`src/rtl/cnn_pkg.sv`:
```
`default_nettype none
// ============================================================================
//  Module      : cnn_pkg
//  Description : Shared constants and types for the CNN front-end pipeline.
//                DATA_W   - default pixel width (Q8.8 from the normalizer)
//                KERNEL_K - convolution kernel edge length
//                pixel_t  - one pixel
//                window_t - packed KxK window, element 3*r+c = row r, col c
//  Revision    : 1.0 - initial release
// ============================================================================
package cnn_pkg;

    localparam int DATA_W   = 16;
    localparam int KERNEL_K = 3;

    typedef logic [DATA_W-1:0] pixel_t;
    typedef pixel_t [KERNEL_K*KERNEL_K-1:0] window_t;

endpackage : cnn_pkg
`default_nettype wire

```
`src/rtl/conv_window_3x3_line_buffer.sv`:
```
`default_nettype none
// ============================================================================
//  Module      : line_buffer
//  Description : One-row pixel delay. Combinational read, registered write,
//                so a read and a write to the same address in one cycle
//                returns the old contents (read-before-write).
//  Ports       : clk     - rising-edge clock
//                en      - write enable (one accepted pixel)
//                addr    - column address
//                wr_data - pixel written at addr
//                rd_data - pixel stored at addr before this cycle's write
//  Revision    : 1.0 - initial release
// ============================================================================
module line_buffer #(
    parameter int DEPTH  = 28,
    parameter int DATA_W = 16
) (
    input  logic                     clk,
    input  logic                     en,
    input  logic [$clog2(DEPTH)-1:0] addr,
    input  logic [DATA_W-1:0]        wr_data,
    output logic [DATA_W-1:0]        rd_data
);

    // Storage is deliberately not reset; every location is rewritten
    // before the window logic can consume it.
    logic [DATA_W-1:0] r_mem [DEPTH];

    assign rd_data = r_mem[addr];

    always_ff @(posedge clk) begin
        if (en) begin
            r_mem[addr] <= wr_data;
        end
    end

endmodule : line_buffer
`default_nettype wire

```
`src/rtl/conv_window_3x3.sv`:
```
`default_nettype none
// ============================================================================
//  Module      : conv_window_3x3
//  Description : 3x3 sliding-window generator for a raster pixel stream.
//                Two chained line buffers supply the rows above the current
//                pixel; a 3x3 register window shifts left on every accepted
//                pixel. Windows lying fully inside the frame are presented
//                one cycle after their bottom-right pixel is accepted.
//  Ports       : clk, rst             - clock, sync active-high reset
//                valid_in, pixel_in   - pixel stream, no backpressure
//                sof_in               - marks pixel as (0,0) of a new frame
//                valid_out            - window/position outputs valid
//                window_out           - packed window, slice 3*r+c
//                win_row, win_col     - window top-left coordinate
//                frame_done           - pulse with the last window of a frame
//  Revision    : 1.0 - initial release
// ============================================================================
module conv_window_3x3 #(
    parameter int IMG_WIDTH  = 28,
    parameter int IMG_HEIGHT = 28,
    parameter int DATA_W     = cnn_pkg::DATA_W
) (
    input  logic                          clk,
    input  logic                          rst,
    input  logic                          valid_in,
    input  logic [DATA_W-1:0]             pixel_in,
    input  logic                          sof_in,
    output logic                          valid_out,
    output logic [9*DATA_W-1:0]           window_out,
    output logic [$clog2(IMG_HEIGHT)-1:0] win_row,
    output logic [$clog2(IMG_WIDTH)-1:0]  win_col,
    output logic                          frame_done
);

    import cnn_pkg::*;

    localparam int CW  = $clog2(IMG_WIDTH);
    localparam int RW  = $clog2(IMG_HEIGHT);
    localparam int WIN = KERNEL_K * KERNEL_K;

    // A window is complete once the pixel position reaches KERNEL_K-1 in
    // both dimensions; the same value is the top-left offset.
    localparam logic [CW-1:0] COL_MIN  = CW'(KERNEL_K - 1);
    localparam logic [RW-1:0] ROW_MIN  = RW'(KERNEL_K - 1);
    localparam logic [CW-1:0] COL_LAST = CW'(IMG_WIDTH - 1);
    localparam logic [RW-1:0] ROW_LAST = RW'(IMG_HEIGHT - 1);

    logic [CW-1:0]               r_col_cnt;
    logic [RW-1:0]               r_row_cnt;
    logic [WIN-1:0][DATA_W-1:0]  r_window;
    logic                        r_valid_out;
    logic [RW-1:0]               r_win_row;
    logic [CW-1:0]               r_win_col;
    logic                        r_frame_done;

    logic [CW-1:0]               w_c;
    logic [RW-1:0]               w_r;
    logic                        w_accept;
    logic                        w_emit;
    logic [DATA_W-1:0]           w_mid;
    logic [DATA_W-1:0]           w_top;

    // sof_in overrides the running counters so a new frame can start at
    // any point, including mid-frame.
    assign w_c      = sof_in ? '0 : r_col_cnt;
    assign w_r      = sof_in ? '0 : r_row_cnt;
    assign w_accept = valid_in & ~rst;
    assign w_emit   = (w_r >= ROW_MIN) && (w_c >= COL_MIN);

    // lb0 holds the previous row, lb1 the one before; lb1 is refilled from
    // lb0's pre-write value so the two rows age together.
    line_buffer #(
        .DEPTH  (IMG_WIDTH),
        .DATA_W (DATA_W)
    ) u_lb0 (
        .clk     (clk),
        .en      (w_accept),
        .addr    (w_c),
        .wr_data (pixel_in),
        .rd_data (w_mid)
    );

    line_buffer #(
        .DEPTH  (IMG_WIDTH),
        .DATA_W (DATA_W)
    ) u_lb1 (
        .clk     (clk),
        .en      (w_accept),
        .addr    (w_c),
        .wr_data (w_mid),
        .rd_data (w_top)
    );

    always_ff @(posedge clk) begin
        if (rst) begin
            r_col_cnt    <= '0;
            r_row_cnt    <= '0;
            r_window     <= '0;
            r_valid_out  <= 1'b0;
            r_win_row    <= '0;
            r_win_col    <= '0;
            r_frame_done <= 1'b0;
        end else begin
            r_valid_out  <= 1'b0;
            r_frame_done <= 1'b0;
            if (valid_in) begin
                // Shift every window row one column left.
                for (int k = 0; k < KERNEL_K; k++) begin
                    for (int j = 0; j < KERNEL_K - 1; j++) begin
                        r_window[KERNEL_K*k + j] <= r_window[KERNEL_K*k + j + 1];
                    end
                end
                r_window[KERNEL_K - 1]   <= w_top;
                r_window[2*KERNEL_K - 1] <= w_mid;
                r_window[3*KERNEL_K - 1] <= pixel_in;

                if (w_c == COL_LAST) begin
                    r_col_cnt <= '0;
                    r_row_cnt <= (w_r == ROW_LAST) ? '0 : w_r + RW'(1);
                end else begin
                    r_col_cnt <= w_c + CW'(1);
                    r_row_cnt <= w_r;
                end

                // Columns 0/1 of the first two windows in a row hold stale
                // data from the previous row; the column test drops them.
                if (w_emit) begin
                    r_valid_out  <= 1'b1;
                    r_win_row    <= w_r - ROW_MIN;
                    r_win_col    <= w_c - COL_MIN;
                    r_frame_done <= (w_r == ROW_LAST) && (w_c == COL_LAST);
                end
            end
        end
    end

    assign valid_out  = r_valid_out;
    assign window_out = r_window;
    assign win_row    = r_win_row;
    assign win_col    = r_win_col;
    assign frame_done = r_frame_done;

endmodule : conv_window_3x3
`default_nettype wire

```
`config.mk`:
```
export PLATFORM = asap7
export DESIGN_NAME = conv_window_3x3
export DESIGN_NICKNAME = d
export VERILOG_FILES = /design/src/rtl/cnn_pkg.sv /design/src/rtl/conv_window_3x3_line_buffer.sv /design/src/rtl/conv_window_3x3.sv
export SDC_FILE = /design/constraint.sdc
export NUM_CORES = 1
export LEC_CHECK = 0
export BUFFER_PORTS_ARGS = -buffer_cell BUFx2_ASAP7_75t_R
export CORE_MARGIN = 1
export CORE_UTILIZATION = 44
export CORNER = BC
export CTS_CLUSTER_SIZE = 30
export DETAILED_ROUTE_END_ITERATION = 16
export HOLD_SLACK_MARGIN = 3.0
export MAX_ROUTING_LAYER = M5
export PLACE_DENSITY = 0.65
export SLEW_MARGIN = 20
export SYNTH_ARGS = -nofsm -noshare
export SYNTH_HDL_FRONTEND = slang
export SYNTH_SLANG_ARGS = --single-unit
export TNS_END_PERCENT = 50
```
`constraint.sdc`:
```
# times in ps, capacitances in fF
create_clock -name clk -period 389 [get_ports clk]
set_input_delay 116.7 -clock clk [delete_from_list [all_inputs] [get_ports clk]]
set_output_delay 116.7 -clock clk [all_outputs]
set_load 0.5 [all_outputs]
```
== Yosys cells after proc, flatten, opt, wreduce, memory -nomap -nowiden ==
Memories as Yosys holds them, arrays and structs flattened. A register that Yosys moved wholly into a read port is not among the register bits.
Cells that the tools add are included.
Word-level totals
  register bits: 150
  memory bits (writable): 896
  input bits: 20
  memories kept: 2
Memories
  u_lb0.r_mem: words 28, width 16, rd ports 1, clocked after memory_dff 0, write ports 1, line conv_window_3x3_line_buffer.sv:27  | logic [DATA_W-1:0] r_mem [DEPTH];
  u_lb1.r_mem: words 28, width 16, rd ports 1, clocked after memory_dff 1, write ports 1, line conv_window_3x3_line_buffer.sv:27
Cells by class
  add/subtract/negate cells: 4
  magnitude comparators: 2
  equality and inequality tests: 2
  muxes and demuxes: 8
  bitwise gates (word level): 4
  reductions and logical operators: 5
Operator list (number)
  two-way mux 5 bit: 5
  adder 5 x 1 -> 5 bit, second input constant: 2
  equality test 5 bit, second input constant: 2
  greater-or-equal comparator 5 x 2 -> 1 bit, second input constant: 2
  subtractor 5 x 2 -> 5 bit, second input constant: 2
  two-way mux 1 bit: 3
  inverter 1 bit: 3
  OR reduction 3 bit: 1
  logical AND 1 bit: 2
  AND reduction 2 bit: 1
  OR reduction 2 bit: 1
  bitwise AND 1 bit: 1

== Logic depth before layout (Yosys ltp) ==
Gate-level depths: netlist of the first run.
  word-level depth: 5
  mapped depth: 11
  mapped depth without buffers: 6

== By module ==
From an unflattened synthesis of the first run, not the netlist that was laid out.
Second synthesis, totals
  cell total of the unflattened synthesis: 5451
  area total of the unflattened synthesis: 701.517 µm²
By module, submodules not included
  line_buffer: instances 2, cells each 2334, area an instance 300.960 µm², seq. area each 130.637 µm²
  conv_window_3x3: instances 1, cells each 783, area an instance 99.596 µm², seq. area each 48.406 µm²

== Least setup slack after synthesis of the first run ==
No wires, ideal clock.
  kind: input -> register
  start: input sof_in
  end: memory u_lb1.r_mem[10][0]
  arrival: 300.3 ps
  data required time: 374.0 ps
  setup slack: 73.7 ps
  stages on the path: 10
  buffers on the path: 4
  cell sequence: BUFx6f > BUFx6f > BUFx4f > NOR2x1 > OA211x2 > OAI21x1 > OA211x2 > AOI22x1 > BUFx3 > AO21x2
On the way
  longest elaborated chain between the ends: 2
RTL lines
  start: declaration: line conv_window_3x3.sv:27  | input logic sof_in,
  two-way mux 5 bit *: line conv_window_3x3.sv:65  | assign w_c = sof_in ? '0 : r_col_cnt;
  memory (28 x 16 bit)
  end: declaration: line conv_window_3x3_line_buffer.sv:27
Mark *: on every way between the ends. The rest lies on a longest branch, timed or not.

== Worst setup path in the final report of the first run ==
  start: register r_col_cnt[0]
  end: register r_window, in the netlist window_out[35], read port of u_lb1.r_mem
On the way
  longest elaborated chain between the ends: 1
RTL lines
  start: declaration: line conv_window_3x3.sv:48  | logic [CW-1:0] r_col_cnt;
  start signal: assignment: line conv_window_3x3.sv:121  | r_col_cnt <= w_c + CW'(1);
  two-way mux 5 bit: line conv_window_3x3.sv:65
  end: declaration: line conv_window_3x3.sv:50  | logic [WIN-1:0][DATA_W-1:0] r_window;
No other way between the ends.
A chain may end at the register's enable or synchronous reset.

==> summary.txt, run 1 <==
Die
  • Die H: 42.36 um
  • Row cnt: 149
  • Die area: 1795 um^2
  • Top Ports: 176
  • Core Region: about 1600 um^2
  • Initial Utilization: 0.4423
  • Die width: between 40 and 50 um

Setup path
  • Worst Reg2Reg Path Length in Cells: 8
  • CP Class: reg2reg
  • Crit Path Max Fanout: 117
  • Critical Path Sink Type: flip-flop
  • CP startpoint kind: flip-flop
  • Arrival time of the worst setup path: approximately 440 ps
  • CP required: between 400 and 500 ps

Flow run
  • Max Cap Viol: 0

GRT
  • Largest net degree at the start of global routing: around 140
  • Vias in the first global route: 41300
  • First-pass GRT wire length: between 20 and 25 mm
  • Total gr overflow: 0
  • Total GRT Usage: 0.1426

Route
  • Vias: around 48000
  • DR WL M3: 8.175 mm
  • Drt total wl: 17.05 mm
  • Wirelength per Cell: between 2 and 3 um
  • Drt drc: 0
  • M2 WL: between 7 and 8 mm
  • Drt initial violations: 1348
  • Detail Route Antenna Nets: 0
  • DR WL M4: 1.500 mm
  • Pre-antenna DRT Iters: 5
  • Vias per cell: between 8 and 9

Timing
  • Final hold viol count: 0
  • Slew HR: 0.1876
  • Fin crit share: 0.9567
  • Endpoints failing setup: 0
  • Final Max Slew Viols: 0
  • Min Tclk post-route: 372.2 ps
  • Unrepaired setup endpoints after global routing: false
  • Setup TNS Final: 0 ps
  • Setup Skew: 13.85 ps
  • Maximum clock rate: between 2 and 3 GHz
  • Tightest Pin Transition: approximately 260 ps
  • Hold slack: around 44 ps

Clock network
  • Worst-Skew Late Latency: between 80 and 90 ps
  • Clk slew on worst S/H paths: roughly 18 ps
  • CTS max path bufs: 3
  • CTS Buf Count: 54
  • CTS Root Cell: BUFx8
  • Post-CTS sizing: 0
  • Hold-fix buffers, CTS: 0
  • Clock sink count: between 1000 and 1500
  • Post-CTS setup repair buffer count: 0
  • CTS tree: built
  • CTS H-tree lvls: 2

Yosys
  • Synthesized flop and latch total: between 1000 and 1500
  • Net count after synthesis: 5506
  • Register area share after synthesis: 0.4320
  • Synth Flop Type: DFFHQNx1
  • Gate count after technology mapping: between 5000 and 6000
  • Synth warn: 1
  • Count of cell types in the netlist: 36
  • Syn Area/Cell: between 0.1 and 0.15 um^2
  • Asr flop ratio synth: 0
  • Cell area after synthesis: 716.8 um^2

Worst hold path
  • Min-delay worst type: reg2reg
  • Hold depth: 2

Final layout
  • Layout cell share with drive strength beyond 1: 0.3514
  • Footprint of the multi-input gates: roughly 350 um^2
  • Util after Layout: 0.4600
  • Fillers: approximately 8000
  • Reg area: just over 300 um^2
  • N_diodes: 0
  • Final #Nets: 5425
  • Area grow syn2layout: 3.995%
  • Final non-filler cell area: ~750 um^2

Power
  • Tot Pwr: 8718 uW
  • Pwr dens: around 12000 nW/um^2
  • Max VDD drop: roughly 0.0051 V
  • Leakage power: roughly 0.53 uW

Placement
  • Placer Congestion: between 0.6 and 0.7
  • Detailed Place HPWL: 11.15 mm
  • DP Area: 721.2 um^2
  • # port buffers: approximately 180

Run status
  • Status: complete, no violations
report_power, final:
group / switching (uW) / internal (uW) / leakage, uW
Clock: 1500 / 1640 / 0.0229
Sequential: 127 / 4340 / 0.146
Combinational: 603 / 505 / 0.357
Total: 2230 / 6480 / 0.526
area by class of cell:
class                           count  share of cell area
Inverter                          340             0.02007
Tap cell                          373             0.01459
Clock buffer                       90             0.03010
Timing Repair Buffer              392             0.04985
Multi-Input combinational cell   3555              0.4675
Clock inverter                     11            0.002406
Sequential cell                  1062              0.4155
per-layer routing:
layer  up-vias  GRT usage  share of wire
M7           -          -              0
M2       27380     0.2736           0.41
M6           0          -              0
M1       18240          -              -
M4         293    0.02249          0.088
M3        2522     0.2212           0.48
M5           0    0.01618          0.020
cell families (layout without fill, tap and decap cells):
kind of cell,count (synthesis),in the layout,share of synthesized area
flip-flops,1062,1062,0.4320
buffers and inverters,869,833,0.08185
AO/OA/AOI/OAI,1920,1920,0.2847
AND/OR/NAND/NOR,1631,1631,0.2005
XOR/XNOR,4,4,0.0008949
placed cells by master, fill, tap and decap left out, types with 131 or more instances in the layout:
| master | n |
|---|---|
| INVx1 | 336 |
| AND2x2 | 213 |
| BUFx3 | 131 |
| AO21x1 | 464 |
| DFFHQNx1 | 1059 |
| NOR2x1 | 413 |
| OA21x2 | 642 |
| NAND2x1 | 796 |
| OA211x2 | 317 |
| BUFx2 | 184 |
| AO21x2 | 170 |
through the flow:
step                instances  setup WS [ps]
floorplan                5486          73.66
global placement         5722          19.93
detailed placement       5722          19.64
CTS                      5823          67.28
global route             5823          21.74
finish                   5823          16.83
worst paths after layout:
| kind | start | to | slack, ps |
|---|---|---|---|
| max | r_col_cnt[0] | window_out[35] | 17 |
| min | u_lb0.r_mem[16][14] | u_lb0.r_mem[16][14] | 44 |
| max reg2reg | r_col_cnt[0] | window_out[35] | 17 |
| min reg2reg | u_lb0.r_mem[16][14] | u_lb0.r_mem[16][14] | 44 |
worst max-delay path: stages (launching register included):
cell and delay, ps:
DFFHQNx3 66, BUFx6f 27, BUFx24 33, AND2x2 51
AO21x1 18, OAI21x1 9, AO32x1 25, AO21x1 18
AO32x1 19
flip-flops by register name, indices dropped and copies added (netlist names):
register and cells:
window_out 144, r_col_cnt 5, u_lb0.r_mem 448, u_lb1.r_mem 448
frame_done 1, r_row_cnt 5, valid_out 1, win_row 5
win_col 5
Yosys cell counts (all sizes together), types with 42 or more instances:
cell type	n	area, um^2
INV	340	14.94
OR3	77	6.736
OA21	642	65.52
OR2	56	4.899
AO21	634	57.94
OA211	317	36.97
AOI21	42	4.899
AO221	100	14.58
AND2	216	19.07
NAND2	796	69.63
BUF	529	43.73
AO32	50	5.832
DFFHQN	1062	309.7
OAI21	84	9.798
NOR2	419	37.00
Note: power is estimated with default switching activity, not from simulation.
==> run 2, diff against run 1 <==
CELL_PAD_IN_SITES_DETAIL_PLACEMENT = 0   (was not set)
CELL_PAD_IN_SITES_GLOBAL_PLACEMENT = 1   (was not set)
PLACE_DENSITY = 0.76   (was 0.65)
==> summary.txt, run 2 (synthesis gave the netlist of run 1 again) <==
Power
  • Share of power burned in registers: 0.509 (was 0.513)
  • Leakage power: 0.5259 uW (about the same)
  • Clock Power Share: 0.367 (was 0.360)
  • Pwr dens: 11800 nW/um^2 (was 11690 nW/um^2)
  • Sw Share: 0.2540 (was 0.2563)
  • Int Power: 6560 uW (was 6483 uW)
  • Comb pwr share: 0.124 (was 0.127)
  • Max VDD drop: 0.005628 V (was 0.005138 V)
  • Psw: 2234 uW (was 2235 uW)

Final layout
  • Most frequent cells in the layout: DFFHQNx1, NAND2x1, OA21x2 (unchanged)
  • Fillers: 7923 (was 7781)
  • Reg area: 309.8 um^2 (unchanged)
  • Most common cell after layout, fill and taps aside: DFFHQNx1 (unchanged)
  • N_diodes: 0 (unchanged)
  • Footprint of the multi-input gates: 348.5 um^2 (unchanged)
  • Final #Nets: 5416 (was 5425)
  • Layout cell share with drive strength beyond 1: 0.3504 (was 0.3514)
  • Util after Layout: 0.4600 (about the same)
  • Area grow syn2layout: 3.989% (was 3.995%)

Timing
  • Slew HR: 0.3374 (was 0.1876)
  • Tightest Pin Transition: 212.0 ps (was 260.0 ps)
  • Min Tclk post-route: 372.2 ps (about the same)
  • Setup Skew: 11.84 ps (was 13.85 ps)
  • Unrepaired setup endpoints after global routing: false (unchanged)
  • Fin crit share: 0.9567 (about the same)
  • Final Max Slew Viols: 0 (unchanged)
  • Maximum clock rate: 2.687 GHz (about the same)
  • Endpoints failing setup: 0 (unchanged)
  • Final hold viol count: 0 (unchanged)
  • Setup TNS Final: 0 ps (unchanged)

Setup path
  • CP required: 462 ps (was 460 ps)
  • Crit Path Max Fanout: 37 (was 117)
  • Critical Path Sink Type: flip-flop (unchanged)
  • CP startpoint kind: flip-flop (unchanged)
  • CP Class: reg2reg (unchanged)
  • Arrival time of the worst setup path: 445 ps (was 443 ps)
  • FF-to-FF setup slack: 17 ps (about the same)

Clock network
  • CTS max path bufs: 3 (unchanged)
  • CTS Root Cell: BUFx8 (unchanged)
  • Clk slew on worst S/H paths: 19 ps (was 18 ps)
  • Post-CTS setup repair buffer count: 0 (unchanged)
  • Worst-Skew Late Latency: 88 ps (was 89 ps)
  • Post-CTS sizing: 0 (unchanged)
  • CTS H-tree lvls: 2 (unchanged)
  • Hold-fix buffers, CTS: 0 (unchanged)
  • CTS tree: built (unchanged)
  • CTS Buf Count: 54 (unchanged)
  • Clock sink count: 1062 (unchanged)

Flow run
  • Max Cap Viol: 0 (unchanged)

Route
  • Pre-antenna DRT Iters: 5 (unchanged)
  • Vias: 48120 (was 48440)
  • Top Metal Used: M5 (unchanged)
  • Vias per cell: 8.276 (was 8.318)
  • DR WL M4: 1.530 mm (was 1.500 mm)
  • Drt initial violations: 1252 (was 1348)
  • Detail Route Antenna Nets: 0 (unchanged)
  • M2 WL: 7.120 mm (was 7.026 mm)
  • Wirelength per Cell: 2.974 um (was 2.928 um)
  • Drt drc: 0 (unchanged)
  • Drt total wl: 17.29 mm (was 17.05 mm)
  • DR WL M3: 8.290 mm (was 8.175 mm)

GRT
  • Vias in the first global route: 41420 (was 41300)
  • Total GRT Usage: 0.1453 (was 0.1426)
  • Largest net degree at the start of global routing: 102 (was 141)
  • First-pass GRT wire length: 25.20 mm (was 24.93 mm)
  • Total gr overflow: 0 (unchanged)

Die
  • Initial Utilization: 0.4423 (unchanged)
  • Die width: 42.36 um (unchanged)
  • Die H: 42.36 um (unchanged)
  • Row cnt: 149 (unchanged)
  • Die area: 1795 um^2 (unchanged)
  • Core Region: 1621 um^2 (unchanged)
  • Top Ports: 176 (unchanged)

Placement
  • Detailed Place HPWL: 11.37 mm (was 11.15 mm)
  • # port buffers: 175 (unchanged)
  • Placer Congestion: 0.6468 (was 0.6490)

Run status
  • Status: complete, no violations (unchanged)

Worst hold path
  • Min-delay worst type: reg2reg (unchanged)
-- run 2: cell types whose count changed in the layout (fill, tap and decap cells not counted), sizes merged --
cell and change:
INV +2, BUF -10
-- run 2: per-layer routing --
metal,global-route usage,up-vias
M7,-,-
M6,-,0
M5,0.01671,0
M4,0.02644,273
M3,0.2250,2391
M2,0.2754,27240
M1,-,18220
-- run 2: worst max-delay path, stage by stage, from the launching register on --
cell,delay (ps)
DFFHQNx3,86
INVx4,31
BUFx3,39
AND3x1,46
BUFx3,28
NAND2x1,8
BUFx3,33
NAND2x1,18
OA21x2,17
-- run 2: power by group through the flow --
stage               combinational, uW  clock, uW  sequential, uW
finish                           1090       3230            4470
global route                     1140       3360            4480
CTS                              1090       3250            4480
detailed placement               1090          0            4620
global placement                 1090          0            4620
floorplan                         919          0            4600
-- run 2: path summary, 6_finish.rpt --
check,endpoint,from,cells after the start
max,u_lb0.r_mem[15][11],r_col_cnt[0],8
max reg2reg,u_lb0.r_mem[15][11],r_col_cnt[0],8
min,u_lb0.r_mem[14][6],u_lb0.r_mem[14][6],2
min reg2reg,u_lb0.r_mem[14][6],u_lb0.r_mem[14][6],2
-- run 2: area by class of cell --
| class | instances | area share |
|---|---|---|
| Tap cell | 373 | 0.01459 |
| Clock buffer | 89 | 0.03129 |
| Clock inverter | 13 | 0.002523 |
| Inverter | 340 | 0.02007 |
| Timing Repair Buffer | 383 | 0.04849 |
| Multi-Input combinational cell | 3555 | 0.4675 |
| Sequential cell | 1062 | 0.4155 |
-- run 2: metrics by stage --
stage / power, uW / instance area [um^2] / std cells / hold WS [ps] / setup slack, ps
final: 8794 / 745.4 / 5815 / 44.14 / 16.85
after floorplan: 5519 / 716.8 / 5486 / 42.99 / 73.66
after CTS: 8821 / 745.4 / 5815 / 44.13 / 29.33
after global placement: 5712 / 720.2 / 5713 / 43.82 / 2.689
after global routing: 8974 / 745.4 / 5815 / 45.25 / 8.792
after detailed placement: 5715 / 720.2 / 5713 / 43.64 / 4.431
==> run 3, diff against run 2 <==
CTS_BUF_LIST = BUFx16f_ASAP7_75t_R   (was not set)
==> summary.txt, run 3 (synthesis gave the netlist of run 1 again) <==
Route
  • Pre-antenna DRT Iters: 6 (was 5)
  • Detail Route Antenna Nets: 0 (unchanged)
  • Drt initial violations: 1315 (was 1252)
  • Drt drc: 0 (unchanged)
  • Vias: 48350 (was 48120)
  • Wirelength per Cell: 2.981 um (was 2.974 um)
  • DR WL M3: 8.303 mm (was 8.290 mm)
  • DR WL M4: 1.547 mm (was 1.530 mm)
  • Drt total wl: 17.34 mm (was 17.29 mm)
  • Vias per cell: 8.315 (was 8.276)
  • M2 WL: 7.125 mm (was 7.120 mm)

Timing
  • Final Max Slew Viols: 0 (unchanged)
  • Maximum clock rate: 2.704 GHz (was 2.687 GHz)
  • Final hold viol count: 0 (unchanged)
  • Endpoints failing setup: 0 (unchanged)
  • Unrepaired setup endpoints after global routing: false (unchanged)
  • Tightest Pin Transition: 195.5 ps (was 212.0 ps)
  • Setup TNS Final: 0 ps (unchanged)
  • Fin crit share: 0.9508 (was 0.9567)
  • Min Tclk post-route: 369.8 ps (was 372.2 ps)
  • Slew HR: 0.3892 (was 0.3374)
  • Setup Skew: 12.67 ps (was 11.84 ps)

Clock network
  • CTS H-tree lvls: 2 (unchanged)
  • CTS Root Cell: BUFx16f (was BUFx8)
  • Post-CTS setup repair buffer count: 0 (unchanged)
  • CTS max path bufs: 3 (unchanged)
  • Clock sink count: 1062 (unchanged)
  • Post-CTS sizing: 0 (unchanged)
  • CTS tree: built (unchanged)
  • Worst-Skew Late Latency: 77 ps (was 88 ps)
  • CTS Buf Count: 54 (unchanged)
  • Hold-fix buffers, CTS: 0 (unchanged)
  • Clk slew on worst S/H paths: 17 ps (was 19 ps)

Setup path
  • Worst Reg2Reg Path Length in Cells: 8 (unchanged)
  • CP Class: reg2reg (unchanged)
  • Crit Path Max Fanout: 37 (unchanged)
  • Worst reg2reg endpoint: u_lb0.r_mem[15][11] (unchanged)
  • CP required: 451 ps (was 462 ps)
  • Critical Path End: u_lb0.r_mem[15][11] (unchanged)
  • Worst r2r src: r_col_cnt[0] (unchanged)
  • FF-to-FF setup slack: 19 ps (was 17 ps)
  • Critical path startpoint: r_col_cnt[0] (unchanged)
  • Critical Path Sink Type: flip-flop (unchanged)
  • CP startpoint kind: flip-flop (unchanged)
  • Arrival time of the worst setup path: 432 ps (was 445 ps)

Power
  • Leakage power: 0.5227 uW (was 0.5259 uW)
  • Share of power burned in registers: 0.526 (was 0.509)
  • Sw Share: 0.2648 (was 0.2540)
  • Max VDD drop: 0.005766 V (was 0.005628 V)
  • Psw: 2255 uW (was 2234 uW)
  • Int Power: 6259 uW (was 6560 uW)
  • Comb pwr share: 0.128 (was 0.124)
  • Pwr dens: 11470 nW/um^2 (was 11800 nW/um^2)
  • Clock Power Share: 0.346 (was 0.367)

Final layout
  • Layout cell share with drive strength beyond 1: 0.3493 (was 0.3504)
  • N_diodes: 0 (unchanged)
  • Area grow syn2layout: 3.570% (was 3.989%)
  • Footprint of the multi-input gates: 348.5 um^2 (unchanged)
  • Final std cells w/o fill: 5815 (unchanged)
  • Final #Nets: 5416 (unchanged)
  • Fillers: 7947 (was 7923)
  • Reg area: 309.8 um^2 (unchanged)
  • Most frequent cells in the layout: DFFHQNx1, NAND2x1, OA21x2 (unchanged)
  • Most common cell after layout, fill and taps aside: DFFHQNx1 (unchanged)

Die
  • Row cnt: 149 (unchanged)
  • Die H: 42.36 um (unchanged)
  • Die width: 42.36 um (unchanged)
  • Initial Utilization: 0.4423 (unchanged)
  • Die area: 1795 um^2 (unchanged)
  • Core Region: 1621 um^2 (unchanged)
  • Top Ports: 176 (unchanged)

Placement
  • Placed insts: 5713 (unchanged)
  • Detailed Place HPWL: 11.37 mm (unchanged)
  • Placer Congestion: 0.6468 (unchanged)
  • # port buffers: 175 (unchanged)

Worst hold path
  • Hold depth: 2 (unchanged)
  • Min-delay worst type: reg2reg (unchanged)

Flow run
  • Max Cap Viol: 0 (unchanged)

GRT
  • Total gr overflow: 0 (unchanged)
  • Vias in the first global route: 41400 (was 41420)
  • First-pass GRT wire length: 25.21 mm (was 25.20 mm)
  • Largest net degree at the start of global routing: 102 (unchanged)
  • Total GRT Usage: 0.1453 (about the same)

Run status
  • Status: complete, no violations (unchanged)
## run 3: cell count changes in the layout (fill, tap and decap cells not counted)
cell / delta
BUFx12: -15
BUFx16f: +8
BUFx2: -6
BUFx24: -3
BUFx4f: -10
BUFx8: -5
INVx1: +6
INVx2: +25
## run 3: per-layer routing
layer	share of wire	up-vias	track usage
M1	-	18220	-
M2	0.41	27480	0.2758
M3	0.48	2367	0.2248
M4	0.089	287	0.02659
M5	0.021	0	0.01675
M6	0	0	-
M7	0	-	-
## run 3: layout make-up
cell class,instances,share of cell area
Sequential cell,1062,0.4172
Clock inverter,44,0.004851
Multi-Input combinational cell,3555,0.4694
Clock buffer,58,0.02506
Tap cell,373,0.01465
Inverter,340,0.02015
Timing Repair Buffer,383,0.04868
## run 3: metrics by stage
step	setup WS [ps]	power [uW]	util	area (um^2)	hold WS, ps
2_1_floorplan	73.66	5519	-	716.8	42.99
3_3_place_gp	2.689	5712	0.4444	720.2	43.82
4_1_cts	30.70	8534	0.4581	742.4	44.14
6_report	19.15	8515	0.4581	742.4	44.16
3_5_place_dp	4.431	5715	0.4444	720.2	43.64
5_1_grt	8.745	8688	0.4581	742.4	45.22
## run 3: critical path, stage by stage, from the launching register on
cell and delay [ps]:
DFFHQNx3 86, INVx4 31, BUFx3 41, AND3x1 46
BUFx3 29, NAND2x1 8, BUFx3 33, NAND2x1 18
OA21x2 18
## run 3: worst min-delay path by stage
stage / from / endpoint / slack (ps)
after floorplan: u_lb0.r_mem[10][0] / u_lb0.r_mem[10][0] / 43
after global placement: u_lb0.r_mem[16][12] / u_lb0.r_mem[16][12] / 44
after detailed placement: u_lb0.r_mem[14][1] / u_lb0.r_mem[14][1] / 44
after CTS: u_lb0.r_mem[16][13] / u_lb0.r_mem[16][13] / 44
after global routing: u_lb0.r_mem[14][11] / u_lb0.r_mem[14][11] / 45
final: u_lb0.r_mem[14][6] / u_lb0.r_mem[14][6] / 44
## run 3: power groups by stage
stage                     sequential, uW  combinational [uW]  clock, uW
after floorplan                     4600                 919          0
after global placement              4620                1090          0
after detailed placement            4620                1090          0
after CTS                           4480                1090       2960
after global routing                4480                1140       3070
final                               4480                1090       2950
